### src/rtl/cia_bus_target.sv
// CIA-style register target: filters the synchronized E clock and turns each
// chip-selected E cycle into a single write or read strobe toward the register file.
module cia_bus_target #(
  parameter int unsigned E_FILT  = 2,
  parameter int unsigned OE_HOLD = 2,
  parameter int unsigned TIMEOUT = 255
) (
  input  logic                clk,
  input  logic                _reset,
  input  logic                reg_sel,
  input  logic                r_w,
  input  logic                _cs,
  input  logic                e,
  input  logic [7:0]          data_in,
  output logic                wr_strobe,
  output logic                wr_sel,
  output logic [7:0]          wr_data,
  output logic                rd_strobe,
  output logic                rd_sel,
  input  logic [7:0]          rd_data,
  output logic [7:0]          data_out,
  output logic                data_oe,
  output logic                err_abort,
  output logic                err_timeout
);

  localparam int unsigned DW  = 8;
  localparam int unsigned FCW = 4;
  localparam int unsigned HCW = 4;
  localparam int unsigned TCW = 8;

  typedef enum logic [2:0] {
    IDLE   = 3'd0,
    RD_REQ = 3'd1,
    READ   = 3'd2,
    HOLD   = 3'd3,
    WRITE  = 3'd4
  } state_t;

  state_t           state, state_d;
  logic             e_filt;
  logic [FCW-1:0]   filt_cnt;
  logic             armed;
  logic             sel, sel_d;
  logic [TCW-1:0]   tmo_cnt, tmo_d;
  logic [HCW-1:0]   hold_cnt, hold_d;
  logic [DW-1:0]    data_out_d, wr_data_d;
  logic             data_oe_d, wr_sel_d, wr_strobe_d, rd_sel_d, rd_strobe_d;
  logic             err_abort_d, err_timeout_d;

  logic e_diff_c, e_tog_c, e_rise_c, e_fall_c, tmo_hit_c;

  // A rise only counts once E has been seen low since reset, so an E that is
  // already high when reset releases cannot start a cycle.
  assign e_diff_c  = e ^ e_filt;
  assign e_tog_c   = e_diff_c && (filt_cnt == FCW'(E_FILT - 1));
  assign e_rise_c  = e_tog_c && e && armed;
  assign e_fall_c  = e_tog_c && !e;
  assign tmo_hit_c = (tmo_cnt == TCW'(TIMEOUT - 1));

  // E glitch filter
  always_ff @(posedge clk or negedge _reset) begin
    if (!_reset) begin
      e_filt   <= 1'b0;
      filt_cnt <= '0;
      armed    <= 1'b0;
    end else begin
      if (!e_diff_c) begin
        filt_cnt <= '0;
      end else if (e_tog_c) begin
        filt_cnt <= '0;
        e_filt   <= ~e_filt;
      end else begin
        filt_cnt <= filt_cnt + FCW'(1);
      end
      if (!e_filt && !e) begin
        armed <= 1'b1;
      end
    end
  end

  // Bus cycle state and registered outputs
  always_ff @(posedge clk or negedge _reset) begin
    if (!_reset) begin
      state       <= IDLE;
      sel         <= 1'b0;
      tmo_cnt     <= '0;
      hold_cnt    <= '0;
      data_out    <= '0;
      data_oe     <= 1'b0;
      wr_data     <= '0;
      wr_sel      <= 1'b0;
      wr_strobe   <= 1'b0;
      rd_sel      <= 1'b0;
      rd_strobe   <= 1'b0;
      err_abort   <= 1'b0;
      err_timeout <= 1'b0;
    end else begin
      state       <= state_d;
      sel         <= sel_d;
      tmo_cnt     <= tmo_d;
      hold_cnt    <= hold_d;
      data_out    <= data_out_d;
      data_oe     <= data_oe_d;
      wr_data     <= wr_data_d;
      wr_sel      <= wr_sel_d;
      wr_strobe   <= wr_strobe_d;
      rd_sel      <= rd_sel_d;
      rd_strobe   <= rd_strobe_d;
      err_abort   <= err_abort_d;
      err_timeout <= err_timeout_d;
    end
  end

  // Next state: E fall beats _cs release, which beats timeout
  always_comb begin
    state_d       = state;
    sel_d         = sel;
    tmo_d         = tmo_cnt;
    hold_d        = hold_cnt;
    data_out_d    = data_out;
    data_oe_d     = data_oe;
    wr_data_d     = wr_data;
    wr_sel_d      = wr_sel;
    wr_strobe_d   = 1'b0;
    rd_sel_d      = rd_sel;
    rd_strobe_d   = 1'b0;
    err_abort_d   = 1'b0;
    err_timeout_d = 1'b0;

    case (state)
      IDLE: begin
        if (e_rise_c && !_cs) begin
          sel_d = reg_sel;
          tmo_d = '0;
          if (r_w) begin
            state_d     = RD_REQ;
            rd_strobe_d = 1'b1;
            rd_sel_d    = reg_sel;
          end else begin
            state_d = WRITE;
          end
        end
      end

      RD_REQ: begin
        tmo_d = tmo_cnt + TCW'(1);
        if (e_fall_c) begin
          state_d = IDLE;
        end else if (_cs) begin
          err_abort_d = 1'b1;
          state_d     = IDLE;
        end else if (tmo_hit_c) begin
          err_timeout_d = 1'b1;
          state_d       = IDLE;
        end else begin
          state_d = READ;
        end
      end

      READ: begin
        tmo_d = tmo_cnt + TCW'(1);
        // data_oe low here only on the entry clk, so read data is captured once
        if (!data_oe) begin
          data_out_d = rd_data;
          data_oe_d  = 1'b1;
        end
        if (e_fall_c) begin
          state_d = HOLD;
          hold_d  = '0;
        end else if (_cs) begin
          err_abort_d = 1'b1;
          data_oe_d   = 1'b0;
          state_d     = IDLE;
        end else if (tmo_hit_c) begin
          err_timeout_d = 1'b1;
          data_oe_d     = 1'b0;
          state_d       = IDLE;
        end
      end

      HOLD: begin
        if (hold_cnt == HCW'(OE_HOLD)) begin
          data_oe_d = 1'b0;
          state_d   = IDLE;
        end else begin
          hold_d = hold_cnt + HCW'(1);
        end
      end

      WRITE: begin
        tmo_d = tmo_cnt + TCW'(1);
        if (e_fall_c) begin
          wr_data_d   = data_in;
          wr_sel_d    = sel;
          wr_strobe_d = 1'b1;
          state_d     = IDLE;
        end else if (_cs) begin
          err_abort_d = 1'b1;
          state_d     = IDLE;
        end else if (tmo_hit_c) begin
          err_timeout_d = 1'b1;
          state_d       = IDLE;
        end
      end

      default: begin
        state_d   = IDLE;
        data_oe_d = 1'b0;
      end
    endcase
  end

endmodule

### config.mk
export PLATFORM = asap7
export DESIGN_NAME = cia_bus_target
export DESIGN_NICKNAME = d
export VERILOG_FILES = /design/src/rtl/cia_bus_target.sv
export SDC_FILE = /design/constraint.sdc
export NUM_CORES = 1
export LEC_CHECK = 0
export BUFFER_PORTS_ARGS = -buffer_cell BUFx2_ASAP7_75t_R
export CELL_PAD_IN_SITES_DETAIL_PLACEMENT = 0
export CELL_PAD_IN_SITES_GLOBAL_PLACEMENT = 1
export CORE_AREA = 1 1 10.1 10.3
export CORNER = WC
export CTS_CLUSTER_DIAMETER = 15
export DETAILED_ROUTE_END_ITERATION = 7
export DIE_AREA = 0 0 11.1 11.3
export GPL_TIMING_DRIVEN = 0
export PLACE_DENSITY = 0.83
export SYNTH_ARGS = -nofsm -noshare
export SYNTH_HDL_FRONTEND = slang
export SYNTH_SLANG_ARGS = --single-unit
### constraint.sdc
# times in ps, capacitances in fF
create_clock -name clk -period 440 [get_ports clk]
set_clock_uncertainty 15 [all_clocks]
set_input_delay 22 -clock clk [delete_from_list [all_inputs] [get_ports clk]]
set_output_delay 22 -clock clk [all_outputs]
set_load 1 [all_outputs]
==> results.toml, run 1 <==
[global_routing]
overflow = 0
grt_pass1_vias = 2604
grt_use_total_pct = 6.64
grt_max_degree = 46
grt_pass1_wl_mm = 1.12

[setup_path]
cp_data_required_time_ps = 514
critical_path_arrival_ps = 503
cp-end-kind = "register"
critPathLaunchType = "register"
critPathMaxFanout = 10
crit_start = "filt_cnt[2]"
r2r_start = "filt_cnt[2]"
crit_type = "reg2reg"

[logic_synthesis]
synth-async-reset-ratio_pct = 100
yosysSeqAreaShare_pct = 51.7
yosysWarnings = 1
syn_inst = 231
ys.flop_type = "DFFASRHQNx1"
syn_area_um2 = 33.0
synth.distinct_cells = 32
synth_area_per_cell_um2 = 0.143
ys_seq_elements = 45

[sta]
whs_ps = 7.98
worstMarginPinSlew_ps = 98.3
finalCritPeriodShare_pct = 97.5
setup_viol = 0
drv_slew = 0
min_period_ps = 429
timing_hold_violations_final = 0
setup_tns_ps = 0
relSlewSlack_pct = 69.3
max_freq_ghz = 2.33

[route]
m4WireLength_um = 54
wl_m2_um = 239
vias = 2627
wl_per_cell_um = 1.37
drcViolationCount = 0
ant_nets = 0
drt-initial-drc-count = 44
m3_length_um = 324
first_pass_iters = 4
vias_per_cell = 5.64
drt-total-wl_um = 637

[flow_run]
max-cap-violations = 0

[die]
die_h_um = 11.3
rows = 34
fp.dieW_um = 11.1
fp.dieArea_um2 = 125
initial_utilization_pct = 39.7
core-area_um2 = 83.3
io-pin-count = 45

[finish]
diodes = 0
area_growth_pct = 40.3
fin_cells = 466
drive_gt1_share_pct = 40.7
fin_nets = 419
fin_area_um2 = 46.3

[pwr]
p_leak_uw = 0.451
power_uw = 394
power_density_nw_per_um2 = 8510
vdd_ir_drop_max_mv = 2.16

[clock_tree]
clock-sinks = 45
htreeDepth = 2
cts_tree = "built"
clkSlewWorstSetupHoldPaths_ps = 69
clock-root-buffer = "BUFx2"
cts_made_buffers = 5
clk_path_buf_depth = 2
clk_latency_ps = 86

[place]
dp.cells = 387
io_buffers = 44
dp_hpwl_um = 423
dpl_cell_area_um2 = 40.2
gp_congestion = 0.510

[outcome]
outcome = "completed"

[worst_hold_path]
worstHoldStart = "rd_data[3]"
hold_path.class = "in2reg"
## registers in the layout (all words and copies together) (netlist names)
register / cells
armed: 1
rd_strobe: 1
data_out: 8
wr_sel: 1
hold_cnt: 4
data_oe: 1
wr_data: 8
e_filt: 1
wr_strobe: 1
rd_sel: 1
filt_cnt: 4
sel: 1
state: 3
err_timeout: 1
tmo_cnt: 8
err_abort: 1
## logic make-up after synthesis
logic type / count (synthesis) / share of synthesized area [%]
DFF: 45 / 51.7
and+or+nand+nor: 72 / 20.5
buffers and inverters: 54 / 8.83
other: 1 / 0.132
xor gates and xnor gates: 4 / 1.99
AOI/OAI and AO/OA: 55 / 16.9
## repair_timing
action | 4_1_cts | 5_1_grt
setup buffers | 9 | 4
resized for setup | 0 | 1
pin swaps | 1 | 5
endpoints found under the setup margin | 14 | 3
hold endpoints to repair | 75 | 25
hold buffers | 53 | 5
## layout by cell type, fill, tap and decap left out, drive strengths merged
cell	n
INV	44
OR4	6
AOI211	1
OR5	3
DFFASRHQN	45
OA21	6
XOR2	1
AND2	7
NAND3	1
AO21	29
AND3	16
OR2	3
XNOR2	3
BUF	133
TIEHI	45
AOI21	4
AO32	5
NOR2	18
AND4	3
OA211	1
OAI21	8
OR3	5
AND5	2
NAND2	8
AO221	1
## layer usage
metal | GRT usage (%) | up-vias | part of all wire, %
M7 | 0 | - | 0
M6 | 0 | 0 | 0
M5 | 1.67 | 0 | 3.0
M4 | 2.03 | 26 | 8.5
M3 | 14.3 | 127 | 51
M2 | 14.2 | 1428 | 38
M1 | - | 1046 | -
## critical path, cell delays in order, from the launching register on
cell and delay [ps]:
DFFASRHQNx1 124, AND4x2 80, AND5x1 77, BUFx6f 43, NOR2x1 17, AO32x1 47, BUFx2 29
## layout make-up
cell class	instances	area (um^2)
tie	45	1.97
buffer	11	0.977
clock inverter	3	0.262
inverter	41	1.79
fill	445	37.0
multi-input combinational	131	13.0
sequential	45	17.1
timing repair buffer	117	8.89
clock buffer	5	0.365
tap	68	1.98
## path summary, 6_finish.rpt
path / slack, ps / cells after the start / to
min in group asynchronous: 22 / 6 / data_out[7]
worst max register to register: 11 / 6 / tmo_cnt[7]
worst min register to register: 68 / 1 / hold_cnt[2]
max in group asynchronous: 315 / 7 / state[2]
worst max-delay path: 11 / 6 / tmo_cnt[7]
worst min-delay path: 8 / 5 / data_out[3]
## power breakdown
part / internal (uW) / total, uW / switching [uW] / leakage, uW
Combinational: 102 / 198 / 96.5 / 0.339
Clock: 12.4 / 45.6 / 33.2 / 0.00896
Sequential: 131 / 150 / 19.0 / 0.104
Total: 245 / 394 / 149 / 0.451
## synthesized netlist by cell type, types with 5 or more instances
cell	count	area [um^2]
OA21x2	6	0.612
OR3x1	5	0.437
NAND2x1	8	0.700
NOR2x1	18	1.57
AND3x1	16	1.40
AO32x1	5	0.583
BUFx2	7	0.510
AO21x1	28	2.45
DFFASRHQNx1	45	17.1
OAI21x1	8	0.933
AND2x2	6	0.525
INVx1	41	1.79
## stage by stage
stage,setup WS [ps],util [%]
after global routing,-0.346,55.6
after floorplan,-7.14,-
after global placement,-28.2,48.2
final,11.1,55.6
after detailed placement,-28.5,48.2
after CTS,0.580,54.3
Power figures use the tool's default switching activity.
==> run 2: changes to the inputs <==
--- a/config.mk
+++ b/config.mk
@@ -14,7 +14,7 @@
 export DETAILED_ROUTE_END_ITERATION = 7
 export DIE_AREA = 0 0 11.1 11.3
 export GPL_TIMING_DRIVEN = 0
-export PLACE_DENSITY = 0.83
+export PLACE_DENSITY_LB_ADDON = 0.2
 export SYNTH_ARGS = -nofsm -noshare
 export SYNTH_HDL_FRONTEND = slang
 export SYNTH_SLANG_ARGS = --single-unit
==> results.toml, run 2 (synthesis results as in run 1) <==
[outcome]
outcome = "completed"

[sta]
whs_ps = 11.3
rsz0062_at_grt = "yes"
min_period_ps = 433
finalCritPeriodShare_pct = 98.5
setup_viol = 0
max_freq_ghz = 2.31
timing_hold_violations_final = 0
worstMarginPinSlew_ps = 102
drv_slew = 0
setup_tns_ps = 0
relSlewSlack_pct = 68.2

[route]
wl_m2_um = 281
m3_length_um = 288
drcViolationCount = 0
vias_per_cell = 5.52
first_pass_iters = 3
wl_per_cell_um = 1.38
ant_nets = 0
drt-total-wl_um = 643
m4WireLength_um = 49
drt-initial-drc-count = 26
vias = 2567

[pwr]
power_frac_comb_pct = 49.8
p_clk_share_pct = 12.3
p_leak_uw = 0.455
swShare_pct = 37.2
power_frac_seq_pct = 37.9
p_switching_uw = 147
vdd_ir_drop_max_mv = 2.22
power.internal_uw = 248
power_density_nw_per_um2 = 8520

[die]
initial_utilization_pct = 39.7
fp.dieArea_um2 = 125
rows = 34
io-pin-count = 45
die_h_um = 11.3
fp.dieW_um = 11.1
core-area_um2 = 83.3

[place]
dpl_cell_area_um2 = 40.2
io_buffers = 44
gp_congestion = 0.483
dp_hpwl_um = 422

[clock_tree]
clkSlewWorstSetupHoldPaths_ps = 69
clk_path_buf_depth = 2
cts_tree = "built"
htreeDepth = 2
clock-sinks = 45
cts_made_buffers = 5
clock-root-buffer = "BUFx2"
clk_latency_ps = 86

[setup_path]
cp_data_required_time_ps = 512
critPathMaxFanout = 6
crit_type = "reg2reg"
crit_start = "tmo_cnt[2]"
critPathLaunchType = "register"
cp-end-kind = "register"
r2r_start = "tmo_cnt[2]"
critical_path_arrival_ps = 505

[finish]
diodes = 0
fin_area_um2 = 46.5
filler_cell_count = 480
fin_nets = 418
drive_gt1_share_pct = 40.8
top_regs = "data_out (8), tmo_cnt (8), wr_data (8)"
utilization_pct = 55.8
area_growth_pct = 40.7
layout_common_cells = "BUFx2, DFFASRHQNx1, TIEHIx1"
final_common_cell = "BUFx2"

[worst_hold_path]
hold_path.class = "in2reg"
worstHoldStart = "rd_data[7]"

[global_routing]
grt_pass1_wl_mm = 1.09
overflow = 0
grt_pass1_vias = 2435
grt_max_degree = 46
grt_use_total_pct = 6.61

[flow_run]
max-cap-violations = 0
-- run 2: timing repair --
| item | in CTS | in global routing |
|---|---|---|
| gates resized for setup | 0 | 3 |
| endpoints found under the hold margin | 75 | 26 |
| setup buffers | 9 | 3 |
| setup endpoints to repair | 14 | 4 |
| pin swaps | 1 | 5 |
| hold buffers | 53 | 5 |
-- run 2: final timing paths --
kind	end	slack, ps	depth (start not counted)
max	tmo_cnt[7]	7	6
min	data_out[7]	11	5
max reg2reg	tmo_cnt[7]	7	6
min reg2reg	hold_cnt[2]	71	1
max in group asynchronous	hold_cnt[3]	316	7
min in group asynchronous	wr_data[4]	16	6
-- run 2: per-layer routing --
layer	GRT usage [%]	share of wire [%]	vias to the layer above
M3	12.3	45	95
M5	2.29	3.7	0
M2	15.9	44	1406
M7	0	0	-
M4	2.07	7.6	22
M6	0	0	0
M1	-	-	1044
-- run 2: through the flow --
stage	total power, uW	std cells	worst slack (ps)
global placement	333	387	-29.3
CTS	397	456	3.48
floorplan	295	275	-7.14
global route	414	465	-0.791
detailed placement	334	387	-31.5
finish	396	465	6.77
-- run 2: area by class of cell --
| cell class | instances | area, um^2 | area share [%] |
|---|---|---|---|
| multi-input cells | 131 | 13.1 | 28.2 |
| flip-flops and latches | 45 | 17.1 | 36.7 |
| clock inverters | 2 | 0.160 | 0.345 |
| clock buffers | 6 | 0.539 | 1.16 |
| well taps | 68 | 1.98 | 4.27 |
| tie cells | 45 | 1.97 | 4.24 |
| plain buffers | 11 | 1.04 | 2.23 |
| repair buffers | 116 | 8.84 | 19.0 |
| inverters | 41 | 1.79 | 3.86 |
-- run 2: power by group through the flow --
stage	Clock, uW	Sequential, uW	Combinational (uW)
after floorplan	0	156	138
after global placement	0	159	174
after detailed placement	0	159	175
after CTS	49.7	150	198
after global routing	52.9	152	209
final	48.7	150	197
-- run 2: worst max-delay path, cell delays in order, from the launching register on --
cell and delay [ps]:
DFFASRHQNx1 116, OR3x1 63, OR2x2 53, OR4x2 75, OR2x2 38, AO32x1 44
BUFx2 29
==> run 3: changes to the inputs <==
--- a/config.mk
+++ b/config.mk
@@ -15,6 +15,7 @@
 export DIE_AREA = 0 0 11.1 11.3
 export GPL_TIMING_DRIVEN = 0
 export PLACE_DENSITY_LB_ADDON = 0.2
+export RECOVER_POWER = 25
 export SYNTH_ARGS = -nofsm -noshare
 export SYNTH_HDL_FRONTEND = slang
 export SYNTH_SLANG_ARGS = --single-unit
==> results.toml, run 3 (synthesis results as in run 1) <==
[finish]
fin_area_um2 = 46.3
layout_common_cells = "BUFx2, DFFASRHQNx1, TIEHIx1"
final_common_cell = "BUFx2"
filler_cell_count = 483
top_regs = "data_out (8), tmo_cnt (8), wr_data (8)"
utilization_pct = 55.5
fin_nets = 418
drive_gt1_share_pct = 40.8
diodes = 0
area_growth_pct = 40.1

[route]
drcViolationCount = 0
vias_per_cell = 5.53
drt-total-wl_um = 643
first_pass_iters = 3
ant_nets = 0
vias = 2570
wl_per_cell_um = 1.38
drt-initial-drc-count = 26

[worst_hold_path]
hold_end = "data_out[7]"
hold_path.class = "in2reg"
hold_path_depth = 5
worstHoldStart = "rd_data[7]"

[setup_path]
r2r_cells = 6
crit_type = "reg2reg"
rrSetupSlack_ps = 7
critPathLaunchType = "register"
r2r_start = "tmo_cnt[2]"
r2r-end = "tmo_cnt[7]"
cp_data_required_time_ps = 512
critPathMaxFanout = 6
cp-end-kind = "register"
critical_path_arrival_ps = 505

[clock_tree]
clk_path_buf_depth = 2
htreeDepth = 2
clk_latency_ps = 86
cts_tree = "built"
clkSlewWorstSetupHoldPaths_ps = 69
clock-root-buffer = "BUFx2"
cts_made_buffers = 5
clock-sinks = 45

[sta]
finalCritPeriodShare_pct = 98.5
relSlewSlack_pct = 57.6
min_period_ps = 433
max_freq_ghz = 2.31
drv_slew = 0
setup_viol = 0
timing_hold_violations_final = 0
rsz0062_at_grt = "yes"
worstMarginPinSlew_ps = 136

[place]
dpl_cell_area_um2 = 40.2
gp_congestion = 0.483
dp_hpwl_um = 422
io_buffers = 44

[pwr]
vdd_ir_drop_max_mv = 2.22
p_leak_uw = 0.451
power_density_nw_per_um2 = 8540

[flow_run]
max-cap-violations = 0

[die]
fp.dieArea_um2 = 125
io-pin-count = 45
core-area_um2 = 83.3
fp.dieW_um = 11.1
die_h_um = 11.3
initial_utilization_pct = 39.7
rows = 34

[global_routing]
grt_pass1_wl_mm = 1.09
overflow = 0
grt_use_total_pct = 6.61
grt_pass1_vias = 2435
grt_max_degree = 46

[outcome]
outcome = "completed"
-- run 3: worst max-delay path by stage --
| stage | startpoint | end | slack, ps | cells past startpoint |
|---|---|---|---|---|
| after floorplan | tmo_cnt[4] | data_oe | -7 | 6 |
| after global placement | e_filt | wr_data[0] | -29 | 6 |
| after detailed placement | e_filt | wr_sel | -31 | 6 |
| after CTS | state[1] | tmo_cnt[7] | 3 | 7 |
| after global routing | filt_cnt[1] | tmo_cnt[7] | -0.8 | 6 |
| final | tmo_cnt[2] | tmo_cnt[7] | 7 | 6 |
-- run 3: final cells by class --
class / count / area (um^2) / area share [%]
flip-flops and latches: 45 / 17.1 / 36.9
plain buffers: 11 / 1.04 / 2.24
well taps: 68 / 1.98 / 4.29
clock inverters: 2 / 0.160 / 0.347
multi-input cells: 131 / 13.1 / 28.3
repair buffers: 116 / 8.65 / 18.7
clock buffers: 6 / 0.539 / 1.17
inverters: 41 / 1.79 / 3.88
tie cells: 45 / 1.97 / 4.25
-- run 3: per-stage QoR --
| stage | cells | power, uW | TNS (ps) | hold WS, ps | worst slack [ps] |
|---|---|---|---|---|---|
| 2_1_floorplan | 275 | 295 | -7.14 | -21.2 | -7.14 |
| 5_1_grt | 465 | 414 | -1.16 | 4.41 | -0.791 |
| 3_3_place_gp | 387 | 333 | -317 | 43.6 | -29.3 |
| 6_report | 465 | 395 | 0 | 11.3 | 6.77 |
| 4_1_cts | 456 | 397 | 0 | 0.617 | 3.48 |
| 3_5_place_dp | 387 | 334 | -338 | 43.7 | -31.5 |
-- run 3: where the power goes --
| group | total, uW | switching [uW] | internal, uW |
|---|---|---|---|
| logic | 197 | 96.8 | 99.4 |
| clock network | 48.7 | 31.8 | 17.0 |
| registers | 150 | 18.7 | 131 |
| total | 395 | 147 | 248 |
-- run 3: timing repair --
action,CTS,global route
endpoints found under the setup margin,14,4
hold buffers,53,5
gates resized for setup,0,3
hold endpoints to repair,75,26
setup buffers,9,3
pin swaps,1,5
-- run 3: per-layer routing --
metal	wire, um	GRT usage, %	vias up	share of wire [%]
M6	0	0	0	0
M5	24	2.29	0	3.7
M7	0	0	-	0
M1	-	-	1044	-
M2	281	15.9	1411	44
M3	288	12.3	93	45
M4	48	2.07	22	7.5
-- run 3: worst max-delay path, stage by stage, from the launching register on --
cell and delay (ps):
DFFASRHQNx1 116, OR3x1 63, OR2x2 53, OR4x2 75
OR2x2 38, AO32x1 44, BUFx2 29
